<file path="src/rtl/fwd_hazard_ctrl.sv">
// Forwarding and hazard controller for a 5-stage RISC-V pipeline: EX bypass selects,
// load-use stall sequencing, cache-miss freeze and saturating event counters.
module fwd_hazard_ctrl #(
    parameter int unsigned NUM_SRC  = 2,
    parameter int unsigned AW       = 5,
    parameter int unsigned LU_STALL = 1,
    parameter int unsigned CNT_W    = 16
) (
    input  logic                    clk_i,
    input  logic                    rst_i,
    input  logic [NUM_SRC*AW-1:0]   ID_rs_i,
    input  logic [NUM_SRC-1:0]      ID_rs_used_i,
    input  logic [NUM_SRC*AW-1:0]   EX_rs_i,
    input  logic                    EX_MemRead_i,
    input  logic [AW-1:0]           EX_rd_i,
    input  logic                    MEM_RegWrite_i,
    input  logic [AW-1:0]           MEM_rd_i,
    input  logic                    WB_RegWrite_i,
    input  logic [AW-1:0]           WB_rd_i,
    input  logic                    mem_stall_i,
    input  logic                    cnt_clr_i,
    output logic [NUM_SRC*2-1:0]    forward_o,
    output logic                    stall_o,
    output logic                    flush_ex_o,
    output logic                    freeze_o,
    output logic [CNT_W-1:0]        fwd_cnt_o,
    output logic [CNT_W-1:0]        stall_cnt_o
);

    localparam int unsigned RW = 4;

    localparam logic [0:0] ST_IDLE    = 1'b0;
    localparam logic [0:0] ST_LU_WAIT = 1'b1;

    logic [0:0]       state_q, state_d;
    logic [RW-1:0]    remain_q, remain_d;
    logic [CNT_W-1:0] fwd_cnt_q, stall_cnt_q;
    logic [NUM_SRC*2-1:0] fwd;
    logic             lu_hit;
    logic             stall_c, flush_c, freeze_c;

    // Bypass selects: MEM result has priority over WB, x0 is never forwarded.
    always_comb begin
        fwd = '0;
        for (int k = 0; k < NUM_SRC; k++) begin
            if (MEM_RegWrite_i && (MEM_rd_i != '0) && (MEM_rd_i == EX_rs_i[k*AW +: AW]))
                fwd[k*2 +: 2] = 2'b10;
            else if (WB_RegWrite_i && (WB_rd_i != '0) && (WB_rd_i == EX_rs_i[k*AW +: AW]))
                fwd[k*2 +: 2] = 2'b01;
        end
    end

    always_comb begin
        lu_hit = 1'b0;
        for (int k = 0; k < NUM_SRC; k++) begin
            if (ID_rs_used_i[k] && (ID_rs_i[k*AW +: AW] == EX_rd_i))
                lu_hit = 1'b1;
        end
        lu_hit = lu_hit && EX_MemRead_i && (EX_rd_i != '0);
    end

    always_ff @(posedge clk_i or negedge rst_i) begin
        if (!rst_i) begin
            state_q  <= ST_IDLE;
            remain_q <= '0;
        end else begin
            state_q  <= state_d;
            remain_q <= remain_d;
        end
    end

    // Next state and stall controls; a cache freeze overrides any load-use action.
    always_comb begin
        state_d  = state_q;
        remain_d = remain_q;
        stall_c  = 1'b0;
        flush_c  = 1'b0;
        freeze_c = 1'b0;
        if (mem_stall_i) begin
            freeze_c = 1'b1;
            stall_c  = 1'b1;
        end else begin
            case (state_q)
                ST_IDLE: begin
                    if (lu_hit) begin
                        stall_c = 1'b1;
                        flush_c = 1'b1;
                        if (LU_STALL > 1) begin
                            state_d  = ST_LU_WAIT;
                            remain_d = RW'(LU_STALL - 1);
                        end
                    end
                end
                ST_LU_WAIT: begin
                    stall_c  = 1'b1;
                    flush_c  = 1'b1;
                    remain_d = remain_q - RW'(1);
                    if (remain_q == RW'(1))
                        state_d = ST_IDLE;
                end
                default: begin
                    state_d  = ST_IDLE;
                    remain_d = '0;
                end
            endcase
        end
    end

    // Saturating event counters; clear wins over increment.
    always_ff @(posedge clk_i or negedge rst_i) begin
        if (!rst_i) begin
            fwd_cnt_q   <= '0;
            stall_cnt_q <= '0;
        end else if (cnt_clr_i) begin
            fwd_cnt_q   <= '0;
            stall_cnt_q <= '0;
        end else begin
            if (!mem_stall_i && (|fwd) && (fwd_cnt_q != {CNT_W{1'b1}}))
                fwd_cnt_q <= fwd_cnt_q + CNT_W'(1);
            if (flush_c && (stall_cnt_q != {CNT_W{1'b1}}))
                stall_cnt_q <= stall_cnt_q + CNT_W'(1);
        end
    end

    // Control outputs drop immediately on reset, without waiting for a clock edge.
    assign forward_o   = fwd;
    assign stall_o     = stall_c  & rst_i;
    assign flush_ex_o  = flush_c  & rst_i;
    assign freeze_o    = freeze_c & rst_i;
    assign fwd_cnt_o   = fwd_cnt_q;
    assign stall_cnt_o = stall_cnt_q;

endmodule

</file>
<file path="config.mk">
export PLATFORM = asap7
export DESIGN_NAME = fwd_hazard_ctrl
export DESIGN_NICKNAME = d
export VERILOG_FILES = /design/src/rtl/fwd_hazard_ctrl.sv
export SDC_FILE = /design/constraint.sdc
export NUM_CORES = 1
export LEC_CHECK = 0
export BUFFER_PORTS_ARGS = -buffer_cell BUFx2_ASAP7_75t_R
export CORE_ASPECT_RATIO = 1.5
export CORE_MARGIN = 1
export CORE_UTILIZATION = 40
export CORNER = BC
export DETAILED_ROUTE_END_ITERATION = 16
export HOLD_SLACK_MARGIN = 5.0
export PLACE_DENSITY = 0.65
export SYNTH_ARGS = -nofsm -noshare
export SYNTH_HDL_FRONTEND = slang
export SYNTH_SLANG_ARGS = --single-unit
</file>
<file path="constraint.sdc">
# times in ps, capacitances in fF
create_clock -name clk_i -period 299 [get_ports clk_i]
set_input_delay 29.9 -clock clk_i [delete_from_list [all_inputs] [get_ports clk_i]]
set_output_delay 29.9 -clock clk_i [all_outputs]
set_load 10 [all_outputs]
</file>
==> out/metrics.yaml, run 1 <==
outcome: "finished, final reports clean"
place_ws_ps: 38.8
nFillCells: 543
cts.sinks: 37
cts_buffer_depth: 2
nets: 437
max_slew_margin_pct: 56.1
rsz0062_at_grt: "no"
routed_wl_um: 751
seqCellArea_um2: 14.0
start_util_pct: 40.7
drc: 0
clock.fmax_mhz: 3820
dr_total_vias: 2788
yosysMostFrequentCell: "INVx1"
grt_pass1_wl_um: 1250
gp_congestion: 0.541
path_clk_slew_ps: 16
worst_ep_required_time_ps: 329
rows: 43
fin_crit_sh_pct: 87.6
yosys.area.top_type: "DFFASRHQNx1"
routed-wl-m4_um: 78
post_drt_wl_per_cell_um: 1.57
slew_viol_final: 0
cts_root_buf: "BUFx4"
leakage_nw: 26.0
cap_violations: 0
core_area_um2: 90.3
vdd_drop_max_uv: 2720
start_kind: "register"
worstPathArrival_ps: 292
hold_violations: 0
synth_area_um2: 36.7
cts_resized: 0
ys_seq_area_share_pct: 38.2
viasPerCell: 5.82
path_class: "register to register"
multiInputGateArea_um2: 20.3
fin_tns_setup_ps: 0
layout_min_cycle_time_ps: 262
io_buffers: 82
hpwl_um: 627
yosys-top-cells-area: "DFFASRHQNx1 38%, XNOR2x2 16%, AND3x1 5.7%, INVx1 5.0%, NAND2x1 4.5%"
postCtsSetupRepairBufs: 0
grt-ovfl-total: 0
skew_ps: 2.23
grt_usage_pct: 7.13
drive_gt1_share_pct: 43.5
ys_warn_count: 1
m2_length_um: 240
insertion_delay_ps: 41
ys_ff_latch: 37
syn_avg_cell_area_um2: 0.136
cts_tree: "built"
hold_path.class: "input pin to async pin"
drt-pass1-iter-count: 4
die_w_um: 9.82
route.m3.wl_um: 393
yosys-top-cells-count: "42 x INVx1, 37 x DFFASRHQNx1, 37 x XNOR2x2"
ant_nets: 0
tightest_slew_ps: 141
startpoint: "stall_cnt_o[0]"
grt_max_degree: 29
synthArstFlopShare_pct: 100
top_layer: "M5"
setup_viol: 0
ios: 83
crit_fanout: 10
synth_top_area_share_pct: 38.2
die-area_um2: 135
drtIter0Drc: 84
grt_pass1_vias: 2862
postLayoutSetupSlackWorst_ps: 37.2
ys_types: 31
timing.rr.start: "stall_cnt_o[0]"
netlist_instances: 269
fp.dieH_um: 13.7
cts_hold_buf: 2
diodes: 0
cts_made_buffers: 5
power_density_nw_per_um2: 9210
area_growth_pct: 29.2
synth_ff_type: "DFFASRHQNx1"
crit_path_end_kind: "register"
cts_max_level: 2
## where the power goes
part	switching [mW]	internal (mW)
sequential	0.0202	0.138
combinational	0.0779	0.0826
clock	0.0589	0.0593
total	0.157	0.280
## registers in the layout, indices dropped and copies added (netlist names)
signal / count
fwd_cnt_o: 16
remain_q: 4
stall_cnt_o: 16
state_q: 1
## metal layers
metal	global-route usage, %	vias up
M3	15.6	136
M4	3.71	40
M6	0	0
M2	12.2	1503
M1	-	1109
M5	3.27	0
M7	0	-
## through the flow
| step | utilization (%) | hold slack, ps | total power [mW] | cell area, um^2 | instances |
|---|---|---|---|---|---|
| final | 52.5 | 8.21 | 0.437 | 47.4 | 479 |
| after global routing | 52.5 | 8.00 | 0.453 | 47.4 | 479 |
| after CTS | 52.5 | 8.11 | 0.440 | 47.4 | 479 |
| after detailed placement | 51.5 | 41.9 | 0.322 | 46.5 | 470 |
| after global placement | 51.5 | 41.7 | 0.321 | 46.5 | 470 |
| after floorplan | - | 13.0 | 0.284 | 38.3 | 305 |
## layout by cell type, fill, tap and decap left out, types with 7 or more instances in the layout
cell type	synthesis	routed
TIEHIx1	1	37
NAND2x1	19	19
AO21x1	13	13
DFFASRHQNx1	37	37
AND3x1	24	24
XNOR2x2	37	37
NOR2x1	8	8
OR3x1	7	7
BUFx2	4	85
AND2x2	14	14
OR4x2	7	7
OAI21x1	7	7
OR4x1	8	8
INVx1	42	42
## path summary, 6_finish.rpt
path	slack, ps	to	cells past startpoint
setup / recovery	37	stall_cnt_o[0]	8
hold / removal	8	fwd_cnt_o[8]	2
setup reg to reg	37	stall_cnt_o[0]	8
hold reg to reg	41	state_q	1
max in group asynchronous	237	stall_cnt_o[4]	3
min in group clk_i	9	stall_cnt_o[15]	3
## cell families after synthesis
logic type | after synthesis | share of synthesized area, %
and+or+nand+nor | 108 | 28.0
DFF | 37 | 38.2
other | 1 | 0.119
AOI/OAI and AO/OA | 37 | 10.6
xor gates and xnor gates | 38 | 16.6
buffers and inverters | 48 | 6.43
## layout make-up
| class | instances | area share, % |
|---|---|---|
| timing repair buffer | 87 | 13.5 |
| multi-input combinational | 183 | 42.8 |
| clock buffer | 7 | 1.60 |
| tap | 86 | 5.29 |
| tie | 37 | 3.41 |
| inverter | 42 | 3.87 |
| sequential | 37 | 29.6 |
## worst max-delay path: stages, from the launching register on
cell and delay, ps:
DFFASRHQNx1 53, OR4x1 39, OR4x1 39, NOR2x1 15
AOI21x1 8, AND3x1 29, BUFx3 28, XNOR2x2 23
AND2x2 14
Power figures use the tool's default switching activity.
==> run 2: changes to the inputs <==
- CORE_MARGIN: 1 -> 3
==> run 2 against run 1 <==
  * First-iteration DRC count down 32%
  * Global-route usage fell by 2.7 points
  * Non-clock buffer count fell by 1
  * Via count down 0.97%
  * Critical endpoint unchanged
  * Largest cell class unchanged
  * Largest power group unchanged
==> out/metrics.yaml, run 2 (synthesized netlist as in run 1, its figures left out) <==
start_util_pct: 41.6  # +0.97 points
switching_power_uw: 156  # -0.33%
pwr-share-seq_pct: 36.2  # about the same
fin_area_um2: 47.3  # -0.18%
postCtsSetupRepairBufs: 0  # unchanged
fin_tns_setup_ps: 0  # unchanged
cts_made_buffers: 5  # unchanged
worstPathArrival_ps: 290  # about the same
drive_gt1_share_pct: 43.4  # -0.14 points
cap_violations: 0  # unchanged
viasPerCell: 5.80  # -0.34%
gp_congestion: 0.554  # +2.4%
clock.fmax_mhz: 3840  # +0.58%
fp.dieH_um: 17.7  # +29%
insertion_delay_ps: 41  # about the same
rsz0062_at_grt: "no"
ant_nets: 0  # unchanged
nFillCells: 509  # -6.3%
cts_resized: 0  # unchanged
diodes: 0  # unchanged
power_density_nw_per_um2: 9220  # about the same
drtIter0Drc: 57  # -32%
layout_min_cycle_time_ps: 260  # -1.52 ps
intPower_uw: 280  # about the same
path_clk_slew_ps: 16  # about the same
crit_fanout: 16  # +6
ios: 83  # unchanged
hold_violations: 0  # unchanged
cp_common_cell: "OR4x1"
hpwl_um: 790  # +26%
max_stage_delay_ps: 53  # about the same
grt-ovfl-total: 0  # unchanged
leakage_nw: 26.0  # unchanged
grt_pass1_wl_um: 1410  # +12%
fin_crit_sh_pct: 87.1  # -0.51 points
slowest_stage: "DFFASRHQNx1"
drt-pass1-iter-count: 2  # -2
max_slew_margin_pct: 55.3  # -0.73 points
die-area_um2: 245  # +82%
setup_viol: 0  # unchanged
drc: 0  # unchanged
skew_ps: 1.97  # -0.258 ps
worst_ep_required_time_ps: 329  # about the same
start_kind: "register"
grt_max_degree: 29  # unchanged
routed_wl_um: 917  # +22%
cts.sinks: 37  # unchanged
post_drt_wl_per_cell_um: 1.93  # +23%
core_area_um2: 88.2  # -2.3%
tightest_slew_ps: 143  # +2.35 ps
vdd_drop_max_uv: 2710  # -0.32%
io_buffers: 82  # unchanged
swShare_pct: 35.9  # -0.061 points
die_w_um: 13.8  # +41%
cts_max_level: 2  # unchanged
worstPathCellList: "OR4x1 > OR4x1 > NOR2x1 > AOI21x1 > AND3x1 > BUFx6f > XNOR2x2 > AND2x2"
hold_path.class: "input pin to async pin"
finalPower_uw: 436  # -0.16%
final_common_cell: "BUFx2"
routed-wl-m4_um: 168  # +120%
grt_pass1_vias: 2758  # -3.6%
rows: 42  # -2.3%
pwr-share-clk_pct: 26.9  # -0.2 points
m2_length_um: 267  # +11%
cts_buffer_depth: 2  # unchanged
top_layer: "M5"
cts_root_buf: "BUFx4"
final_cell_mix: "85 x BUFx2, 42 x INVx1, 37 x XNOR2x2, 37 x DFFASRHQNx1, 37 x TIEHIx1"
crit_path_end_kind: "register"
final_core_util_pct: 53.7  # +1.2 points
outcome: "finished, final reports clean"
combPwrFrac_pct: 36.8  # about the same
grt_usage_pct: 4.47  # -2.7 points
slew_viol_final: 0  # unchanged
route.m3.wl_um: 440  # +12%
path_class: "register to register"
area_growth_pct: 28.9
nets: 436  # -0.23%
place_area_um2: 46.4  # -0.19%
dr_total_vias: 2761  # -0.97%
cts_tree: "built"
## run 2: stage by stage
step,std cells,setup WS [ps],hold slack [ps]
after floorplan,305,56.2,13.0
after CTS,476,40.1,7.93
after global routing,476,31.4,8.36
after global placement,467,44.0,41.9
final,476,38.7,8.26
after detailed placement,467,41.3,42.4
## run 2: worst max-delay path: cells and delay by family, from the launching register on
family | cells | cell delay [ps]
compound gates | 1 | 8
simple gates | 5 | 135
xor+xnor | 1 | 23
flops | 1 | 53
buf+inv | 1 | 26
## run 2: what timing repair did
action | in CTS | in global routing
hold buffers | 2 | 0
setup endpoints to repair | 0 | 0
hold endpoints to repair | 18 | 0
## run 2: final cells by class
| type | instances | area [um^2] | share of cell area, % |
|---|---|---|---|
| Sequential cell | 37 | 14.0 | 29.6 |
| Inverter | 42 | 1.84 | 3.88 |
| Multi-Input combinational cell | 183 | 20.3 | 42.9 |
| Tap cell | 84 | 2.45 | 5.18 |
| Clock buffer | 7 | 0.758 | 1.60 |
| Tie cell | 37 | 1.62 | 3.42 |
| Timing Repair Buffer | 86 | 6.36 | 13.4 |
## run 2: worst paths after layout
check	start	cells past startpoint	slack, ps	endpoint
max	stall_cnt_o[0]	8	39	stall_cnt_o[0]
min	rst_i	2	8	stall_cnt_o[15]
max reg2reg	stall_cnt_o[0]	8	39	stall_cnt_o[0]
min reg2reg	remain_q[3]	1	42	state_q
max in group asynchronous	rst_i	3	239	stall_cnt_o[5]
min in group clk_i	cnt_clr_i	3	9	stall_cnt_o[15]
## run 2: per-layer routing
metal  vias to the layer above  GRT usage, %
M7                           -             0
M2                        1463          7.04
M6                           0             0
M4                          40          4.31
M3                         151          8.94
M5                           0          1.72
M1                        1107             -
## run 2: power by group through the flow
| stage | logic, mW | clock network [mW] | registers [mW] |
|---|---|---|---|
| after floorplan | 0.125 | 0 | 0.159 |
| after global placement | 0.160 | 0 | 0.161 |
| after detailed placement | 0.160 | 0 | 0.162 |
| after CTS | 0.161 | 0.119 | 0.158 |
| after global routing | 0.167 | 0.125 | 0.160 |
| final | 0.161 | 0.117 | 0.158 |
==> run 3: changes to the inputs <==
- CORE_MARGIN: 3 -> 0.5
- clock period: 299 -> 280 ps (I/O delays scaled with it)
==> run 3 against run 2 <==
  * Largest power group unchanged
  * Register-to-register slack worse by 14 ps
  * Die area decreased by 54%
  * Fmax increased by 2.1%
  * Critical path depth down 1
==> out/metrics.yaml, run 3 (synthesized netlist as in run 1, its figures left out) <==
post_drt_wl_per_cell_um: 1.53  # -21%
worstPathArrival_ps: 283  # -7 ps
cp_common_cell: "OR5x1"
final_common_cell: "BUFx2"
die_w_um: 8.82  # -36%
top_layer: "M5"
vdd_drop_max_uv: 4690  # +73%
cts_made_buffers: 5  # unchanged
cts_root_buf: "BUFx4"
start_util_pct: 40.7  # -0.97 points
dr_total_vias: 2865  # +3.8%
seqCellArea_um2: 14.0  # unchanged
start_kind: "register"
dp_cells: 473  # +1.3%
cts_buffer_depth: 2  # unchanged
grt_max_degree: 29  # unchanged
io_buffers: 82  # unchanged
cts_resized: 0  # unchanged
outcome: "finished, final reports clean"
fin_tns_setup_ps: 0  # unchanged
die-area_um2: 112  # -54%
fin_crit_sh_pct: 91.1  # +4.0 points
pwr-share-seq_pct: 32.8  # -3.4 points
drtIter0Drc: 30  # -47%
intPower_uw: 337  # +21%
path_clk_slew_ps: 17  # about the same
clock.fmax_mhz: 3920  # +2.1%
finalNonFillerCells: 485  # +1.9%
m2_length_um: 249  # -6.7%
max_stage_delay_ps: 53  # about the same
insertion_delay_ps: 42  # about the same
max_slew_margin_pct: 56.7  # +1.4 points
slew_viol_final: 0  # unchanged
routed-wl-m4_um: 52  # -69%
hold_path.class: "input pin to register"
cts_tree: "built"
diodes: 0  # unchanged
grt-ovfl-total: 0  # unchanged
gp_congestion: 0.548  # -1.1%
fp.dieH_um: 12.7  # -28%
ant_nets: 0  # unchanged
cap_violations: 0  # unchanged
drive_gt1_share_pct: 44.4  # +0.99 points
pwr-share-clk_pct: 32.2  # +5.3 points
switching_power_uw: 172  # +9.8%
rsz0062_at_grt: "no"
slowest_stage: "DFFASRHQNx1"
power_density_nw_per_um2: 10600  # +15%
worst_ep_required_time_ps: 308  # -21 ps
leakage_nw: 26.8  # +3.2%
multiInputGateArea_um2: 20.3  # unchanged
drt-pass1-iter-count: 4  # +2
nets: 442  # +1.4%
swShare_pct: 33.7  # -2.1 points
postCtsSetupRepairBufs: 0  # unchanged
core_area_um2: 90.3  # +2.4%
viasPerCell: 5.91  # +1.8%
crit_path_end_kind: "register"
nFillCells: 538  # +5.7%
skew_ps: 2.63  # +0.657 ps
setup_viol: 0  # unchanged
path_class: "register to register"
tightest_slew_ps: 138  # -4.48 ps
grt_pass1_wl_um: 1220  # -14%
grt_usage_pct: 8.35  # +3.9 points
final_core_util_pct: 53.3  # -0.33 points
grt_pass1_vias: 2886  # +4.6%
cts.sinks: 37  # unchanged
route.m3.wl_um: 413  # -6.1%
cts_max_level: 2  # unchanged
final_cell_mix: "86 x BUFx2, 42 x INVx1, 37 x XNOR2x2, 37 x DFFASRHQNx1, 37 x TIEHIx1"
crit_buf_inv: 0  # -1
routed_wl_um: 740  # -19%
area_growth_pct: 31.2
ios: 83  # unchanged
hpwl_um: 602  # -24%
layout_min_cycle_time_ps: 255  # -5.32 ps
worstPathCellList: "OR5x1 > OR5x1 > OR3x1 > NOR2x2 > OR4x2 > XNOR2x1 > AND2x2"
combPwrFrac_pct: 34.9  # -1.9 points
hold_violations: 0  # unchanged
drc: 0  # unchanged
rows: 43  # +2.4%
crit_fanout: 9  # -7
crit_family: "simple AND/OR/NAND/NOR gates"
[run 3: cell types whose count changed in the layout (fill, tap and decap cells not counted), sizes merged]
cell / delta
BUF: +7
[run 3: what timing repair did]
| item | in CTS | in global routing |
|---|---|---|
| setup endpoints to repair | 0 | 0 |
| endpoints found under the hold margin | 18 | 1 |
| hold buffers | 3 | 1 |
[run 3: path summary, 6_finish.rpt]
kind | startpoint | endpoint | slack (ps) | depth (start not counted)
worst max register to register | fwd_cnt_o[2] | fwd_cnt_o[9] | 25 | 7
worst min-delay path | cnt_clr_i | stall_cnt_o[15] | 7 | 3
max in group asynchronous | rst_i | fwd_cnt_o[4] | 209 | 4
worst min register to register | stall_cnt_o[8] | stall_cnt_o[8] | 42 | 1
min in group asynchronous | rst_i | stall_cnt_o[1] | 16 | 3
worst max-delay path | fwd_cnt_o[2] | fwd_cnt_o[9] | 25 | 7
[run 3: tightest hold or removal path: stages]
cell     delay (ps)
BUFx2            10
BUFx2            16
AOI21x1           7
[run 3: metrics by stage]
stage / area (um^2) / setup slack (ps) / hold slack [ps] / power (mW)
floorplan: 38.3 / 37.2 / 11.1 / 0.303
global placement: 46.8 / 30.6 / 37.3 / 0.346
detailed placement: 46.8 / 29.2 / 37.6 / 0.348
CTS: 48.1 / 27.1 / 5.06 / 0.513
global route: 48.2 / 19.5 / 6.86 / 0.526
finish: 48.2 / 25.0 / 6.97 / 0.509
[run 3: cell type report]
type	instances	share of cell area (%)
tap	86	5.21
clock buffer	8	2.27
multi-input combinational	183	42.1
timing repair buffer	92	14.1
inverter	42	3.81
sequential	37	29.1
tie	37	3.36
[run 3: routing by layer]
layer | vias to the layer above | global-route usage [%]
M1 | 1120 | -
M2 | 1541 | 15.6
M5 | 0 | 2.86
M3 | 164 | 19.5
M4 | 40 | 2.11
M6 | 0 | 0
M7 | - | 0
[run 3: power groups by stage]
stage               Combinational [mW]  Clock (mW)  Sequential (mW)
floorplan                        0.134           0            0.169
global placement                 0.176           0            0.170
detailed placement               0.177           0            0.171
CTS                              0.178       0.167            0.168
global route                     0.185       0.172            0.169
finish                           0.178       0.164            0.167
